File: src/rtl/spi_log_serializer.sv
// spi_log_serializer
// Collects fixed-width log records from several channels, queues them in a
// record FIFO and transmits each one as a framed byte packet (header followed
// by the payload, most significant byte first) under a ready/strobe handshake.
// Lost records are reported in-band by a drop-marker packet (header 8'hFF)
// whose payload LSB carries the number of records lost since the last marker.

module spi_log_serializer #(
    parameter int CHANNELS     = 2,
    parameter int RECORD_BYTES = 4,
    parameter int DEPTH        = 16
) (
    input  logic                               clk,
    input  logic                               reset,
    input  logic                               enable,
    input  logic [CHANNELS-1:0]                log_strobe,
    input  logic [CHANNELS*RECORD_BYTES*8-1:0] log_data,
    input  logic                               uart_txd_ready,
    output logic [7:0]                         uart_txd,
    output logic                               uart_txd_strobe,
    output logic [$clog2(DEPTH):0]             fifo_level,
    output logic [7:0]                         drops,
    output logic                               busy
);

    localparam int PAYLOAD_W = RECORD_BYTES * 8;
    localparam int ENTRY_W   = PAYLOAD_W + 8;
    localparam int PTR_W     = $clog2(DEPTH);
    localparam int LVL_W     = PTR_W + 1;
    // Byte counter must hold RECORD_BYTES+1 (header plus payload).
    localparam int CNT_W     = $clog2(RECORD_BYTES + 2);

    localparam logic [LVL_W-1:0] FULL_LEVEL = LVL_W'(DEPTH);
    localparam logic [7:0]       MARKER_HDR = 8'hFF;
    localparam logic [3:0]       RECORD_TAG = 4'hA;

    typedef enum logic [1:0] {
        IDLE,
        LOAD,
        SEND,
        GAP
    } state_t;

    // ------------------------------------------------------------------
    // Declarations
    // ------------------------------------------------------------------
    // Per-channel one-record holding registers
    logic [CHANNELS-1:0]  pend_valid_q;
    logic [PAYLOAD_W-1:0] pend_data_q [CHANNELS];

    // Lowest-index pending record
    logic                 sel_valid;
    logic [CHANNELS-1:0]  sel_mask;
    logic [3:0]           sel_id;
    logic [PAYLOAD_W-1:0] sel_data;

    // FIFO write-stage decisions
    logic                 drops_pending;
    logic                 can_write;
    logic                 marker_push;
    logic                 normal_push;
    logic                 fifo_wr;
    logic                 stage_drop;
    logic [CHANNELS-1:0]  pend_clear;
    logic [PAYLOAD_W-1:0] marker_payload;
    logic [ENTRY_W-1:0]   wr_entry;

    // Capture decisions
    logic [CHANNELS-1:0]  load_mask;
    logic [4:0]           capture_drops;
    logic [4:0]           drop_total;
    logic [8:0]           drops_sum;
    logic [7:0]           drops_next;
    logic [7:0]           drops_q;

    // Record FIFO
    logic [ENTRY_W-1:0]   mem [DEPTH];
    logic [PTR_W-1:0]     wr_ptr_q;
    logic [PTR_W-1:0]     rd_ptr_q;
    logic [LVL_W-1:0]     level_q;
    logic [ENTRY_W-1:0]   rd_data_q;
    logic                 fifo_rd;

    // Output FSM and datapath
    state_t               state_q;
    state_t               state_d;
    logic                 send_byte;
    logic [ENTRY_W-1:0]   shift_q;
    logic [CNT_W-1:0]     bytes_left_q;
    logic [7:0]           txd_hold_q;

    // ------------------------------------------------------------------
    // Pending-record selection: lowest-index full register wins
    // ------------------------------------------------------------------
    // NOTE: every variable driven here gets a default before any branch so
    // no path leaves it unassigned, which would otherwise infer a latch.
    always_comb begin
        sel_valid = 1'b0;
        sel_mask  = '0;
        sel_id    = '0;
        sel_data  = '0;
        for (int c = CHANNELS - 1; c >= 0; c--) begin
            if (pend_valid_q[c]) begin
                sel_valid   = 1'b1;
                sel_mask    = '0;
                sel_mask[c] = 1'b1;
                sel_id      = 4'(c);
                sel_data    = pend_data_q[c];
            end
        end
    end

    // ------------------------------------------------------------------
    // FIFO write stage: a drop marker pre-empts pending records so that
    // anything written after a loss always follows the marker reporting it
    // ------------------------------------------------------------------
    always_comb begin
        drops_pending  = (drops_q != 8'd0);
        can_write      = (level_q != FULL_LEVEL) || fifo_rd;
        marker_push    = drops_pending && can_write;
        normal_push    = !drops_pending && sel_valid && can_write;
        fifo_wr        = marker_push || normal_push;
        // While losses are unreported the selected record is discarded
        // rather than queued behind (or ahead of) the marker.
        stage_drop     = drops_pending && sel_valid;
        pend_clear     = (drops_pending || normal_push) ? sel_mask : '0;
        marker_payload = '0;
        marker_payload[7:0] = drops_q;
        wr_entry       = marker_push ? {MARKER_HDR, marker_payload}
                                     : {RECORD_TAG, sel_id, sel_data};
    end

    // ------------------------------------------------------------------
    // Capture stage: load free (or freeing) registers, count the rest
    // ------------------------------------------------------------------
    always_comb begin
        load_mask     = '0;
        capture_drops = '0;
        for (int c = 0; c < CHANNELS; c++) begin
            if (enable && log_strobe[c]) begin
                if (!pend_valid_q[c] || pend_clear[c]) begin
                    load_mask[c] = 1'b1;
                end else begin
                    capture_drops = capture_drops + 5'd1;
                end
            end
        end
        drop_total = capture_drops + {4'd0, stage_drop};
        // A marker hands off the current count; drops in the same cycle
        // start the next count.
        drops_sum  = (marker_push ? 9'd0 : {1'b0, drops_q}) + {4'd0, drop_total};
        drops_next = (drops_sum > 9'd255) ? 8'hFF : drops_sum[7:0];
    end

    // Pending-register occupancy and the saturating drop counter
    // NOTE: sequential state uses non-blocking assignments so every register
    // samples pre-edge values regardless of block evaluation order.
    always_ff @(posedge clk) begin
        if (reset) begin
            pend_valid_q <= '0;
            drops_q      <= 8'd0;
        end else begin
            pend_valid_q <= (pend_valid_q & ~pend_clear) | load_mask;
            drops_q      <= drops_next;
        end
    end

    // Pending payloads are qualified by pend_valid_q
    // NOTE: data storage is deliberately not reset; its contents are only
    // consumed under a valid flag or FIFO pointer that is reset.
    always_ff @(posedge clk) begin
        for (int c = 0; c < CHANNELS; c++) begin
            if (load_mask[c]) begin
                pend_data_q[c] <= log_data[c*PAYLOAD_W +: PAYLOAD_W];
            end
        end
    end

    // ------------------------------------------------------------------
    // Record FIFO
    // ------------------------------------------------------------------
    // Storage write and registered read data
    always_ff @(posedge clk) begin
        if (fifo_wr) begin
            mem[wr_ptr_q] <= wr_entry;
        end
        if (fifo_rd) begin
            rd_data_q <= mem[rd_ptr_q];
        end
    end

    // Wrapping pointers and occupancy level
    always_ff @(posedge clk) begin
        if (reset) begin
            wr_ptr_q <= '0;
            rd_ptr_q <= '0;
            level_q  <= '0;
        end else begin
            if (fifo_wr) begin
                wr_ptr_q <= wr_ptr_q + PTR_W'(1);
            end
            if (fifo_rd) begin
                rd_ptr_q <= rd_ptr_q + PTR_W'(1);
            end
            case ({fifo_wr, fifo_rd})
                2'b10:   level_q <= level_q + LVL_W'(1);
                2'b01:   level_q <= level_q - LVL_W'(1);
                default: level_q <= level_q;
            endcase
        end
    end

    // ------------------------------------------------------------------
    // Output FSM
    // ------------------------------------------------------------------
    // State register
    always_ff @(posedge clk) begin
        if (reset) begin
            state_q <= IDLE;
        end else begin
            state_q <= state_d;
        end
    end

    // Next state, FIFO read request and byte strobe
    always_comb begin
        state_d   = state_q;
        fifo_rd   = 1'b0;
        send_byte = 1'b0;
        case (state_q)
            IDLE: begin
                if (level_q != '0) begin
                    fifo_rd = 1'b1;
                    state_d = LOAD;
                end
            end
            LOAD: begin
                state_d = SEND;
            end
            SEND: begin
                if (uart_txd_ready) begin
                    send_byte = 1'b1;
                    state_d   = GAP;
                end
            end
            GAP: begin
                state_d = (bytes_left_q != '0) ? SEND : IDLE;
            end
            default: begin
                state_d = IDLE;
            end
        endcase
    end

    // Shift register, remaining-byte count and last transmitted byte
    always_ff @(posedge clk) begin
        if (reset) begin
            shift_q      <= '0;
            bytes_left_q <= '0;
            txd_hold_q   <= 8'd0;
        end else if (state_q == LOAD) begin
            shift_q      <= rd_data_q;
            bytes_left_q <= CNT_W'(RECORD_BYTES + 1);
        end else if (send_byte) begin
            txd_hold_q   <= shift_q[ENTRY_W-1 -: 8];
            shift_q      <= shift_q << 8;
            bytes_left_q <= bytes_left_q - CNT_W'(1);
        end
    end

    // ------------------------------------------------------------------
    // Outputs
    // ------------------------------------------------------------------
    // A reset cycle suppresses the strobe even if the FSM is still in SEND.
    assign uart_txd_strobe = send_byte && !reset;
    // The byte about to go out is visible while waiting in SEND; afterwards
    // the last transmitted byte is held.
    assign uart_txd        = (state_q == SEND) ? shift_q[ENTRY_W-1 -: 8] : txd_hold_q;
    assign fifo_level      = level_q;
    assign drops           = drops_q;
    assign busy            = (state_q != IDLE) || (level_q != '0);

endmodule
File: config.mk
export PLATFORM = ihp-sg13g2
export DESIGN_NAME = spi_log_serializer
export DESIGN_NICKNAME = d
export VERILOG_FILES = /design/src/rtl/spi_log_serializer.sv
export SDC_FILE = /design/constraint.sdc
export NUM_CORES = 1
export LEC_CHECK = 0
export BUFFER_PORTS_ARGS = -buffer_cell sg13g2_buf_4
export CELL_PAD_IN_SITES_DETAIL_PLACEMENT = 1
export CELL_PAD_IN_SITES_GLOBAL_PLACEMENT = 1
export CORE_MARGIN = 20
export CORE_UTILIZATION = 52
export DETAILED_ROUTE_END_ITERATION = 8
export PLACE_DENSITY = 0.93
export SLEW_MARGIN = 20
export SYNTH_ARGS = -nofsm -noshare
export SYNTH_HDL_FRONTEND = slang
export SYNTH_SLANG_ARGS = --single-unit
File: constraint.sdc
create_clock -name clk -period 2 [get_ports clk]
set_input_delay 0.2 -clock clk [delete_from_list [all_inputs] [get_ports clk]]
set_output_delay 0.2 -clock clk [all_outputs]
set_load 0.02 [all_outputs]
==> out/qor.csv, run 1 <==
stage;metric;value;unit
sta;Layout Skew;35.6;ps
setup_path;Setup CP Type;reg -> reg;
floorplanning;Initial Utilization;52.7;%
layout;P&R area growth vs syn;21.8;%
route;drt wl/cell;54.9;um
placement;Inst Count DP;3796;
logic_synthesis;Ys Warns;1;
setup_path;CP Buf/Inv Count;4;
run_status;status;finished, violations left;
setup_path;crit path cell chain;or4_1 > buf_1 > nor2_2 > buf_1 > a21oi_2 > nand4_1 > buf_1 > buf_1 > o21ai_1;
setup_path;CP top delay family;buffers and inverters;
floorplanning;Tap Cells;0;
grt;vias in the first global route;29007;
run_status;failing checks;max-fanout violations, negative setup slack;
route;drt via density;7.92;
grt;first-pass GRT wire length;279000;um
floorplanning;# rows;89;
route;initial DRC count;3734;
placement;RD Place Congestion;0.461;
sta;setup violators final;25;
sta;Setup WS post-layout;-83.9;ps
clocking;CTS tree;done;
logic_synthesis;ys flop type;dfrbpq_1;
min_path;hold-critical path depth;2;
clocking;clock buffer depth;3;
clocking;clk root buf;buf_16;
setup_path;stages on the worst setup path;9;
pwr;Clock power frac;32.1;%
sta;final period utilization;104;%
logic_synthesis;Cells after Synth;2861;
floorplanning;core box area;114000;um2
layout;Reg area;35200;um2
route;DRC Markers;0;
layout;footprint of the multi-input gates;21400;um2
grt;Total GRT Usage;17.7;%
grt;remaining global-route overflow;0;
route;Routed Antenna Nets;0;
sta;max-fanout violation count;1;
floorplanning;IO Pins;93;
layout;commonest cells after routing, fill and taps aside;tiehi, dfrbpq_1, nand2_1;
setup_path;Critical Path Slowest Stage Cell;o21ai_1;
layout;final net count;4063;
sta;setup tns final;-839;ps
sta;relative slew slack;76.4;%
sta;Worst-Margin Slew;591;ps
setup_path;Critical Path RT;2170;ps
route;wirelength, routed;219000;um
pwr;NetSw;9480;uW
logic_synthesis;Avg Inst Size Synth;21.1;um2
clocking;CTS Buf Count;107;
run;total of max-cap violations;0;
setup_path;type of origin of the critical path;flop;
pwr;Logic pwr share;16.7;%
floorplanning;Die W;381;um
min_path;Worst Hold Class;in -> reg;
placement;DP Wirelength;109000;um
logic_synthesis;sequential area share after synthesis;58.3;%
pwr;Pwr Density;574;nW/um2
layout;share of layout cells above drive strength 1;9.50;%
setup_path;Top cell by count, worst path;buf_1;
clocking;# H-tree levels;4;
clocking;Sink Count;718;
logic_synthesis;flops & latches, synth;718;
sta;Slew Limit Fails;0;
grt;largest net degree at the start of global routing;17;
setup_path;endpoint class of the critical path;flop;
setup_path;Critical Path Max Stage Delay;290;ps
layout;commonest non-fill, non-tap cell in the layout;tiehi;
clocking;clock latency on the worst-skew pair;370;ps
logic_synthesis;synthesized cell area;60300;um2
sta;Fmax;480;MHz
layout;ANT cells;0;
pwr;Pleak;2.63;uW
pwr;internal power;32700;uW
route;first drt pass iteration count;7;
route;DR vias;31663;
pwr;VDD IR-drop max;0.0172;V
setup_path;CP max FO;8;
sta;final number of hold-violating endpoints;0;
setup_path;Worst Path Arrival;2260;ps
clocking;Worst-path clk slew;30;ps
setup_path;r2r worst-path depth;9;
floorplanning;Die Area;145000;um2
placement;Port Buf Inserts;92;
sta;unrepaired setup endpoints after global routing;yes;
grt;initial antenna violation count;1;
pwr;Switching Share;22.5;%
logic_synthesis;Yosys cell types;35;
sta;WHS;71.1;ps
floorplanning;Die Y;381;um
pwr;Reg power frac;51.2;%
sta;min Tclk post-route;2080;ps
layout;fillers;6595;
layout;Post-Layout Cell Count;3998;
==> registers in the layout, indices dropped and copies added, names as in the netlist, 3 cells and up <==
register	cells
bytes_left_q	3
drops	8
fifo_level	5
mem	544
pend_data_q	64
rd_data_q	34
rd_ptr_q	4
shift_q	40
txd_hold_q	8
wr_ptr_q	4
==> cell families (layout without fill, tap and decap cells) <==
kind of cell              count (synthesis)  after routing  share of synthesized area [%]
buffers and inverters                   335            755                           6.29
DFF                                     718            718                           58.3
muxes                                   277            277                           14.0
other                                     1            718                         0.0120
AOI/OAI and AO/OA                       708            708                           10.8
and+or+nand+nor                         804            804                           10.2
xor gates and xnor gates                 18             18                          0.433
==> layer usage <==
layer	GRT usage, %	vias to the layer above	wire [um]
Metal2	47.3	15932	104000
Metal5	0	-	357
Metal4	6.69	81	45800
Metal1	-	12250	-
Metal3	20.3	3400	69000
==> synth_stat cells, types with 35 or more instances <==
cell type | instances | share of area [%]
mux2_1 | 107 | 3.2
o21ai_1 | 569 | 8.6
a21oi_1 | 92 | 1.4
buf_4 | 81 | 1.9
nand2_1 | 641 | 7.7
dfrbpq_1 | 718 | 58
a22oi_1 | 37 | 0.67
nor2_1 | 54 | 0.65
buf_1 | 83 | 1.0
buf_2 | 124 | 1.9
mux4_1 | 170 | 11
buf_8 | 35 | 1.4
==> metrics by stage <==
step                      power [uW]  utilization, %  cell area [um2]  setup WS (ps)
after floorplan                26100               -            65500            438
after global placement         27300            58.6            67000           4.30
after detailed placement       27600            58.6            67000          -92.0
after CTS                      40600            63.5            72700           1.26
after global routing           42800            64.2            73500           -222
final                          42200            64.2            73500          -83.9
==> cell type report <==
class | count | area share (%)
Clock inverter | 1 | 0.00987
Multi-Input combinational cell | 1807 | 29.1
Tie cell | 718 | 7.09
Timing Repair Buffer | 629 | 8.89
Clock buffer | 113 | 6.97
Sequential cell | 718 | 47.9
Inverter | 12 | 0.0889
==> power by group through the flow <==
stage / registers [uW] / logic, uW / clock network, uW
after floorplan: 21300 / 4740 / 0
after global placement: 21500 / 5800 / 0
after detailed placement: 21600 / 6030 / 0
after CTS: 21500 / 6360 / 12800
after global routing: 21600 / 7240 / 13900
final: 21600 / 7040 / 13600
==> path summary, 6_finish.rpt <==
check / startpoint / end / slack [ps]
worst max register to register: fifo_level[3]$_SDFFE_PP0P_ / mem[12][19]$_DFFE_PP_ / -80
worst max-delay path: fifo_level[3]$_SDFFE_PP0P_ / mem[12][19]$_DFFE_PP_ / -80
worst min register to register: mem[12][4]$_DFFE_PP_ / mem[12][4]$_DFFE_PP_ / 280
worst min-delay path: log_data[16] / pend_data_q[0][16]$_DFFE_PP_ / 70
==> worst reg2reg max path, stage by stage (launching register included) <==
cell      delay (ps)
dfrbpq_1         230
or4_1            150
buf_1            100
nor2_2            70
buf_1             80
a21oi_2          200
nand4_1          270
buf_1            260
buf_1            240
o21ai_1          290
==> repair_timing <==
item | in CTS | in global routing
pin swaps | 2 | 22
endpoints found under the hold margin | 31 | 32
setup buffers | 5 | 20
cloned | 0 | 0
endpoints found under the setup margin | 81 | 160
hold buffers | 31 | 32
gates resized for setup | 4 | 31
(Power assumes the default switching activity.)
==> inputs of run 2 (changes only) <==
--- a/config.mk
+++ b/config.mk
@@ -6,12 +6,13 @@
 export NUM_CORES = 1
 export LEC_CHECK = 0
 export BUFFER_PORTS_ARGS = -buffer_cell sg13g2_buf_4
-export CELL_PAD_IN_SITES_DETAIL_PLACEMENT = 1
+export CELL_PAD_IN_SITES_DETAIL_PLACEMENT = 0
 export CELL_PAD_IN_SITES_GLOBAL_PLACEMENT = 1
 export CORE_MARGIN = 20
-export CORE_UTILIZATION = 52
+export CORE_UTILIZATION = 40
 export DETAILED_ROUTE_END_ITERATION = 8
-export PLACE_DENSITY = 0.93
+export GPL_TIMING_DRIVEN = 0
+export PLACE_DENSITY = 0.77
 export SLEW_MARGIN = 20
 export SYNTH_ARGS = -nofsm -noshare
 export SYNTH_HDL_FRONTEND = slang
==> run 2 against run 1 <==
Against the previous run:
- the run ends with max-fanout violations unresolved
- global-route usage down 7.5 points
- die area up 27%
- wire length down 33%
- worst setup slack better by 180 ps
- combinational power down 6.3%
- count of clock-buffer cells in the layout unchanged
- total power down 3.9%
- critical path type unchanged
- critical endpoint is now mem[4][32]$_DFFE_PP_
- largest power group unchanged
- highest routed layer unchanged
==> out/qor.csv, run 2 (synthesis gave the netlist of run 1 again) <==
stage;metric;value;unit;change
setup_path;endpoint class of the critical path;flop;;unchanged
min_path;Worst Hold Launch;enable;;was log_data[16]
run_status;failing checks;max-fanout violations;;was max-fanout violations, negative setup slack
floorplanning;IO Pins;93;;unchanged
min_path;sink of the worst hold path;pend_valid_q[1]$_SDFF_PP0_;;was pend_data_q[0][16]$_DFFE_PP_
sta;final number of hold-violating endpoints;0;;unchanged
sta;max-fanout violation count;1;;unchanged
layout;Post-Layout Cell Count;4092;;was 3998
sta;WHS;104;ps;was 71.1 ps
layout;ANT cells;0;;unchanged
clocking;CTS Buf Count;107;;unchanged
setup_path;Critical Path RT;2230;ps;was 2170 ps
pwr;VDD IR-drop max;0.0155;V;was 0.0172 V
run_status;status;finished, violations left;;unchanged
route;drt via density;5.98;;was 7.92
sta;Slew Limit Fails;0;;unchanged
sta;Worst-Margin Slew;560;ps;was 591 ps
layout;P&R area growth vs syn;26.1;%;was 21.8%
setup_path;Reg-to-Reg Start;fifo_level[0]$_SDFFE_PP0P_;;was fifo_level[3]$_SDFFE_PP0P_
grt;initial antenna violation count;0;;was 1
layout;max FFs per register;544;;unchanged
clocking;clock latency on the worst-skew pair;360;ps;was 370 ps
setup_path;Critical Path Max Stage Delay;200;ps;was 290 ps
layout;commonest non-fill, non-tap cell in the layout;tiehi;;unchanged
clocking;clk root buf;buf_16;;unchanged
setup_path;r2r worst-path depth;13;;was 9
layout;Reg area;35200;um2;unchanged
grt;first-pass GRT wire length;209000;um;was 279000 um
clocking;Worst-path clk slew;30;ps;about the same
clocking;clock buffer depth;3;;unchanged
placement;Post-Place Setup Slack;-958;ps;was -92.0 ps
setup_path;r2r setup slk;100;ps;was -80 ps
floorplanning;Die Y;428;um;was 381 um
route;initial DRC count;1214;;was 3734
placement;RD Place Congestion;0.474;;was 0.461
sta;relative slew slack;77.6;%;was 76.4%
layout;share of layout cells above drive strength 1;15.2;%;was 9.50%
layout;Biggest register;mem;;unchanged
placement;Post-DP Area;68500;um2;was 67000 um2
placement;Inst Count DP;3900;;was 3796
grt;remaining global-route overflow;0;;unchanged
sta;Layout Skew;11.2;ps;was 35.6 ps
setup_path;r2r endpoint;mem[4][32]$_DFFE_PP_;;was mem[12][19]$_DFFE_PP_
floorplanning;Initial Utilization;40.3;%;was 52.7%
pwr;Pleak;5.10;uW;was 2.63 uW
route;Routed Antenna Nets;0;;unchanged
floorplanning;Tap Cells;0;;unchanged
route;DRC Markers;0;;unchanged
layout;footprint of the multi-input gates;21400;um2;about the same
grt;Total GRT Usage;10.2;%;was 17.7%
layout;final net count;4157;;was 4063
setup_path;type of origin of the critical path;flop;;unchanged
floorplanning;Die Area;183000;um2;was 145000 um2
grt;largest net degree at the start of global routing;17;;unchanged
route;first drt pass iteration count;4;;was 7
clocking;# H-tree levels;4;;unchanged
route;wirelength, routed;147000;um;was 219000 um
floorplanning;# rows;102;;was 89
pwr;Pwr Density;533;nW/um2;was 574 nW/um2
run;total of max-cap violations;0;;unchanged
grt;vias in the first global route;25343;;was 29007
min_path;hold-critical path depth;3;;was 2
layout;post-route cell area;76000;um2;was 73500 um2
layout;commonest cells after routing, fill and taps aside;tiehi, dfrbpq_1, nand2_1;;unchanged
setup_path;Critical Path Slowest Stage Cell;or4_1;;was o21ai_1
clocking;CTS tree;done;;unchanged
sta;Setup WS post-layout;95.6;ps;was -83.9 ps
sta;setup violators final;0;;was 25
clocking;Sink Count;718;;unchanged
sta;min Tclk post-route;1900;ps;was 2080 ps
sta;final period utilization;95.2;%;was 104%
setup_path;CP max FO;8;;unchanged
floorplanning;core box area;150000;um2;was 114000 um2
floorplanning;Die W;428;um;was 381 um
placement;Port Buf Inserts;91;;was 92
layout;fillers;8163;;was 6595
setup_path;Worst Path Arrival;2130;ps;was 2260 ps
min_path;Worst Hold Class;in -> reg;;unchanged
setup_path;crit path cell chain;buf_8 > or4_1 > buf_4 > nor2_2 > nor2_2 > buf_8 > buf_4 > buf_2 > nor2_2 > buf_8 > buf_4 > buf_2 > o21ai_1;;was or4_1 > buf_1 > nor2_2 > buf_1 > a21oi_2 > nand4_1 > buf_1 > buf_1 > o21ai_1
route;drt wl/cell;35.8;um;was 54.9 um
setup_path;Setup CP Type;reg -> reg;;unchanged
sta;Fmax;525;MHz;was 480 MHz
layout;biggest regs;mem x544, pend_data_q x64, shift_q x40;;unchanged
placement;DP Wirelength;116000;um;was 109000 um
route;DR vias;24470;;was 31663
run 2: changes by cell type in the layout (fill, tap and decap cells not counted), sizes merged:
cell	change
dlygate4sd3	+2
buf	+92
run 2: critical path, delay by kind of cell (launching register included):
| kind | cells | cell delay (ps) |
|---|---|---|
| buffers and inverters | 8 | 870 |
| AND/OR/NAND/NOR | 4 | 610 |
| flip-flops | 1 | 190 |
| AO/OA/AOI/OAI | 1 | 90 |
run 2: how the worst max path moves through the flow:
stage	start	slack, ps	endpoint
final	fifo_level[0]$_SDFFE_PP0P_	100	mem[4][32]$_DFFE_PP_
after detailed placement	drops[5]$_SDFF_PP0_	-960	mem[13][19]$_DFFE_PP_
after global placement	rd_ptr_q[1]$_SDFFE_PP0P_	-150	rd_data_q[22]$_DFFE_PP_
after floorplan	fifo_level[0]$_SDFFE_PP0P_	440	drops[0]$_SDFF_PP0_
after CTS	pend_valid_q[0]$_SDFF_PP0_	0.4	mem[2][26]$_DFFE_PP_
after global routing	pend_valid_q[0]$_SDFF_PP0_	-20	mem[6][21]$_DFFE_PP_
run 2: through the flow:
stage	total power, uW	setup TNS [ps]	util (%)
final	40600	0	50.9
after global routing	41500	-66.2	50.9
after CTS	40500	0	50.4
after detailed placement	27900	-200340	45.8
after global placement	27600	-2090	44.7
after floorplan	26100	0	-
run 2: layout make-up:
type / instances / area share [%]
Sequential cell: 718 / 46.3
Multi-Input combinational cell: 1807 / 28.1
Tie cell: 718 / 6.85
Timing Repair Buffer: 407 / 6.79
Clock buffer: 113 / 6.74
Buffer: 316 / 5.12
Inverter: 12 / 0.0859
Clock inverter: 1 / 0.00954
run 2: report_power, final:
part	switching [uW]	internal, uW
Clock	4400	8200
Sequential	448	20900
Combinational	2860	3740
Total	7710	32900
run 2: layer usage:
layer	vias to the layer above	share of wire (%)	wire (um)	track usage, %
Metal3	457	46	67700	17.3
Metal4	15	2.8	4090	0.215
Metal1	12436	-	-	-
Metal5	-	0.15	227	0
Metal2	11562	51	74600	23.9
run 2: repair_timing:
| item | CTS | global route |
|---|---|---|
| gates resized for setup | 185 | 111 |
| setup buffers | 5 | 15 |
| hold buffers | 65 | 0 |
| endpoints found under the hold margin | 65 | 0 |
| pin swaps | 8 | 21 |
| endpoints found under the setup margin | 579 | 504 |
==> inputs of run 3 (changes only) <==
--- a/config.mk
+++ b/config.mk
@@ -5,14 +5,13 @@
 export SDC_FILE = /design/constraint.sdc
 export NUM_CORES = 1
 export LEC_CHECK = 0
-export BUFFER_PORTS_ARGS = -buffer_cell sg13g2_buf_4
 export CELL_PAD_IN_SITES_DETAIL_PLACEMENT = 0
 export CELL_PAD_IN_SITES_GLOBAL_PLACEMENT = 1
-export CORE_MARGIN = 20
 export CORE_UTILIZATION = 40
 export DETAILED_ROUTE_END_ITERATION = 8
+export DONT_BUFFER_PORTS = 1
 export GPL_TIMING_DRIVEN = 0
-export PLACE_DENSITY = 0.77
+export PLACE_DENSITY = 0.76
 export SLEW_MARGIN = 20
 export SYNTH_ARGS = -nofsm -noshare
 export SYNTH_HDL_FRONTEND = slang
==> constraint.sdc (replaced) <==
create_clock -name clk -period 2.5 [get_ports clk]
set_input_delay 0.25 -clock clk [delete_from_list [all_inputs] [get_ports clk]]
set_output_delay 0.25 -clock clk [all_outputs]
set_load 0.02 [all_outputs]
==> run 3 against run 2 <==
Against the previous run:
- non-clock buffer count decreased by 101
- register-to-register slack hardly changed
- sequential power shrank 20%
- critical path depth fell by 6
- core utilization is 1.7 points lower
- maximum frequency is 21% lower
- the run still ends with max-fanout violations unresolved
- wire length down 1.2%
- critical path type unchanged
- largest cell class unchanged
==> out/qor.csv, run 3 (synthesis gave the netlist of run 1 again) <==
stage;metric;value;unit;change
setup_path;r2r endpoint;rd_data_q[22]$_DFFE_PP_;;was mem[4][32]$_DFFE_PP_
clocking;Worst-path clk slew;20;ps;was 30 ps
clocking;CTS Buf Count;107;;unchanged
grt;remaining global-route overflow;0;;unchanged
grt;GR Util Metal4;0.381;%;was 0.215%
layout;biggest regs;mem x544, pend_data_q x64, shift_q x40;;unchanged
placement;RD Place Congestion;0.474;;unchanged
grt;largest net degree at the start of global routing;17;;unchanged
floorplanning;Die W;423;um;was 428 um
route;Routed Antenna Nets;0;;unchanged
grt;initial antenna violation count;0;;unchanged
placement;Post-DP Area;67200;um2;was 68500 um2
route;first drt pass iteration count;5;;was 4
setup_path;Critical Path Max Stage Delay;420;ps;was 200 ps
floorplanning;Initial Utilization;40.3;%;unchanged
layout;P&R area growth vs syn;21.9;%;was 26.1%
grt;layer with the highest usage;Metal2;;unchanged
pwr;Pwr Density;438;nW/um2;was 533 nW/um2
layout;share of layout cells above drive strength 1;10.3;%;was 15.2%
min_path;hold-critical path depth;2;;was 3
run;total of max-cap violations;0;;unchanged
sta;Slew Limit Fails;0;;unchanged
grt;Total GRT Usage;10.4;%;was 10.2%
sta;final number of hold-violating endpoints;0;;unchanged
sta;final period utilization;96.5;%;was 95.2%
pwr;VDD IR-drop max;0.0181;V;was 0.0155 V
clocking;clk root buf;buf_16;;unchanged
floorplanning;core box area;150000;um2;unchanged
layout;final net count;4056;;was 4157
setup_path;Worst Path Arrival;2650;ps;was 2130 ps
floorplanning;Die Area;179000;um2;was 183000 um2
setup_path;crit path cell chain;buf_1 > buf_1 > buf_2 > buf_1 > mux4_1 > mux4_1 > mux2_1;;was buf_8 > or4_1 > buf_4 > nor2_2 > nor2_2 > buf_8 > buf_4 > buf_2 > nor2_2 > buf_8 > buf_4 > buf_2 > o21ai_1
run_status;status;finished, violations left;;unchanged
layout;commonest cells after routing, fill and taps aside;dfrbpq_1, tiehi, nand2_1;;was tiehi, dfrbpq_1, nand2_1
route;wirelength, routed;145000;um;was 147000 um
pwr;Pleak;5.21;uW;was 5.10 uW
setup_path;type of origin of the critical path;flop;;unchanged
min_path;sink of the worst hold path;pend_valid_q[0]$_SDFF_PP0_;;was pend_valid_q[1]$_SDFF_PP0_
placement;DP Wirelength;116000;um;about the same
grt;Metal2 GRT Util;23.7;%;was 23.9%
grt;vias in the first global route;24933;;was 25343
grt;Metal3 GRT Util;18.0;%;was 17.3%
route;drt wl/cell;36.3;um;was 35.8 um
min_path;Worst Hold Launch;enable;;unchanged
route;drt via density;6.00;;was 5.98
clocking;clock latency on the worst-skew pair;360;ps;about the same
clocking;clock buffer depth;3;;unchanged
setup_path;Critical Path RT;2730;ps;was 2230 ps
setup_path;Top cell by count, worst path;buf_1;;
placement;Port Buf Inserts;0;;was 91
setup_path;r2r setup slk;90;ps;was 100 ps
floorplanning;Die Y;423;um;was 428 um
sta;setup violators final;0;;unchanged
sta;Layout Skew;11.2;ps;about the same
clocking;# H-tree levels;4;;unchanged
setup_path;Critical Path Slowest Stage Cell;buf_1;;was or4_1
layout;Core Util, Final;49.2;%;was 50.9%
layout;ANT cells;0;;unchanged
floorplanning;Tap Cells;0;;unchanged
clocking;Sink Count;718;;unchanged
run_status;failing checks;max-fanout violations;;unchanged
min_path;Worst Hold Class;in -> reg;;unchanged
sta;unrepaired setup endpoints after global routing;no;;
setup_path;CP max FO;8;;unchanged
setup_path;Setup CP Type;reg -> reg;;unchanged
floorplanning;# rows;102;;unchanged
sta;max-fanout violation count;1;;unchanged
sta;Fmax;415;MHz;was 525 MHz
floorplanning;IO Pins;93;;unchanged
layout;max FFs per register;544;;unchanged
route;DRC Markers;0;;unchanged
route;initial DRC count;1334;;was 1214
layout;fillers;8247;;was 8163
grt;first-pass GRT wire length;208000;um;was 209000 um
sta;setup tns final;0;ps;unchanged
setup_path;Reg-to-Reg Start;rd_ptr_q[0]$_SDFFE_PP0P_;;was fifo_level[0]$_SDFFE_PP0P_
route;DR vias;23938;;was 24470
sta;min Tclk post-route;2410;ps;was 1900 ps
setup_path;r2r worst-path depth;7;;was 13
layout;Biggest register;mem;;unchanged
clocking;CTS tree;done;;unchanged
layout;post-route cell area;73600;um2;was 76000 um2
sta;Worst-Margin Slew;599;ps;was 560 ps
sta;relative slew slack;76.1;%;was 77.6%
setup_path;endpoint class of the critical path;flop;;unchanged
run 3: worst max-delay path: cells and delay by family (launching register included):
family	cells	cell delay [ps]
multiplexers	3	810
flip-flops	1	170
buffers and inverters	4	1300
run 3: per-layer routing:
layer / vias up / routed length, um / part of all wire [%]
Metal1: 12236 / - / -
Metal2: 11229 / 72500 / 50
Metal3: 471 / 68300 / 47
Metal4: 2 / 3970 / 2.7
Metal5: - / 39 / 0.027
run 3: through the flow:
| step | instances | power (uW) | hold WS (ps) | setup slack (ps) |
|---|---|---|---|---|
| 2_1_floorplan | 3578 | 20900 | 262 | 938 |
| 3_3_place_gp | 3578 | 21900 | 270 | 335 |
| 3_5_place_dp | 3809 | 22200 | 275 | -427 |
| 4_1_cts | 3990 | 32200 | 5.52 | 3.14 |
| 5_1_grt | 3991 | 33000 | 16.9 | 2.20 |
| 6_report | 3991 | 32200 | 93.9 | 88.5 |
run 3: report_power, final:
group	internal, uW	switching, uW	total [uW]
sequential	16700	350	17100
combinational	2830	2240	5070
clock	6560	3500	10100
run 3: how the worst max path moves through the flow:
stage                                          start                      end  cells after the start
after detailed placement         drops[5]$_SDFF_PP0_    mem[13][32]$_DFFE_PP_                     15
after floorplan           fifo_level[0]$_SDFFE_PP0P_      drops[0]$_SDFF_PP0_                     12
final                       rd_ptr_q[0]$_SDFFE_PP0P_  rd_data_q[22]$_DFFE_PP_                      7
after CTS                        drops[5]$_SDFF_PP0_     mem[6][26]$_DFFE_PP_                     15
after global placement      rd_ptr_q[0]$_SDFFE_PP0P_  rd_data_q[17]$_DFFE_PP_                      5
after global routing             drops[5]$_SDFF_PP0_     mem[3][26]$_DFFE_PP_                     15
run 3: layout make-up:
cell class	count	area [um2]	area share, %
plain buffers	323	3730	5.07
clock buffers	113	5130	6.97
flip-flops and latches	718	35200	47.8
inverters	12	65.3	0.0888
tie cells	718	5210	7.08
multi-input cells	1807	21400	29.0
repair buffers	299	2890	3.92
clock inverters	1	7.26	0.00987
run 3: repair_timing:
action	CTS	global route
endpoints found under the setup margin	242	222
gates resized for setup	22	27
setup buffers	0	1
hold buffers	67	0
endpoints found under the hold margin	66	0
pin swaps	0	0
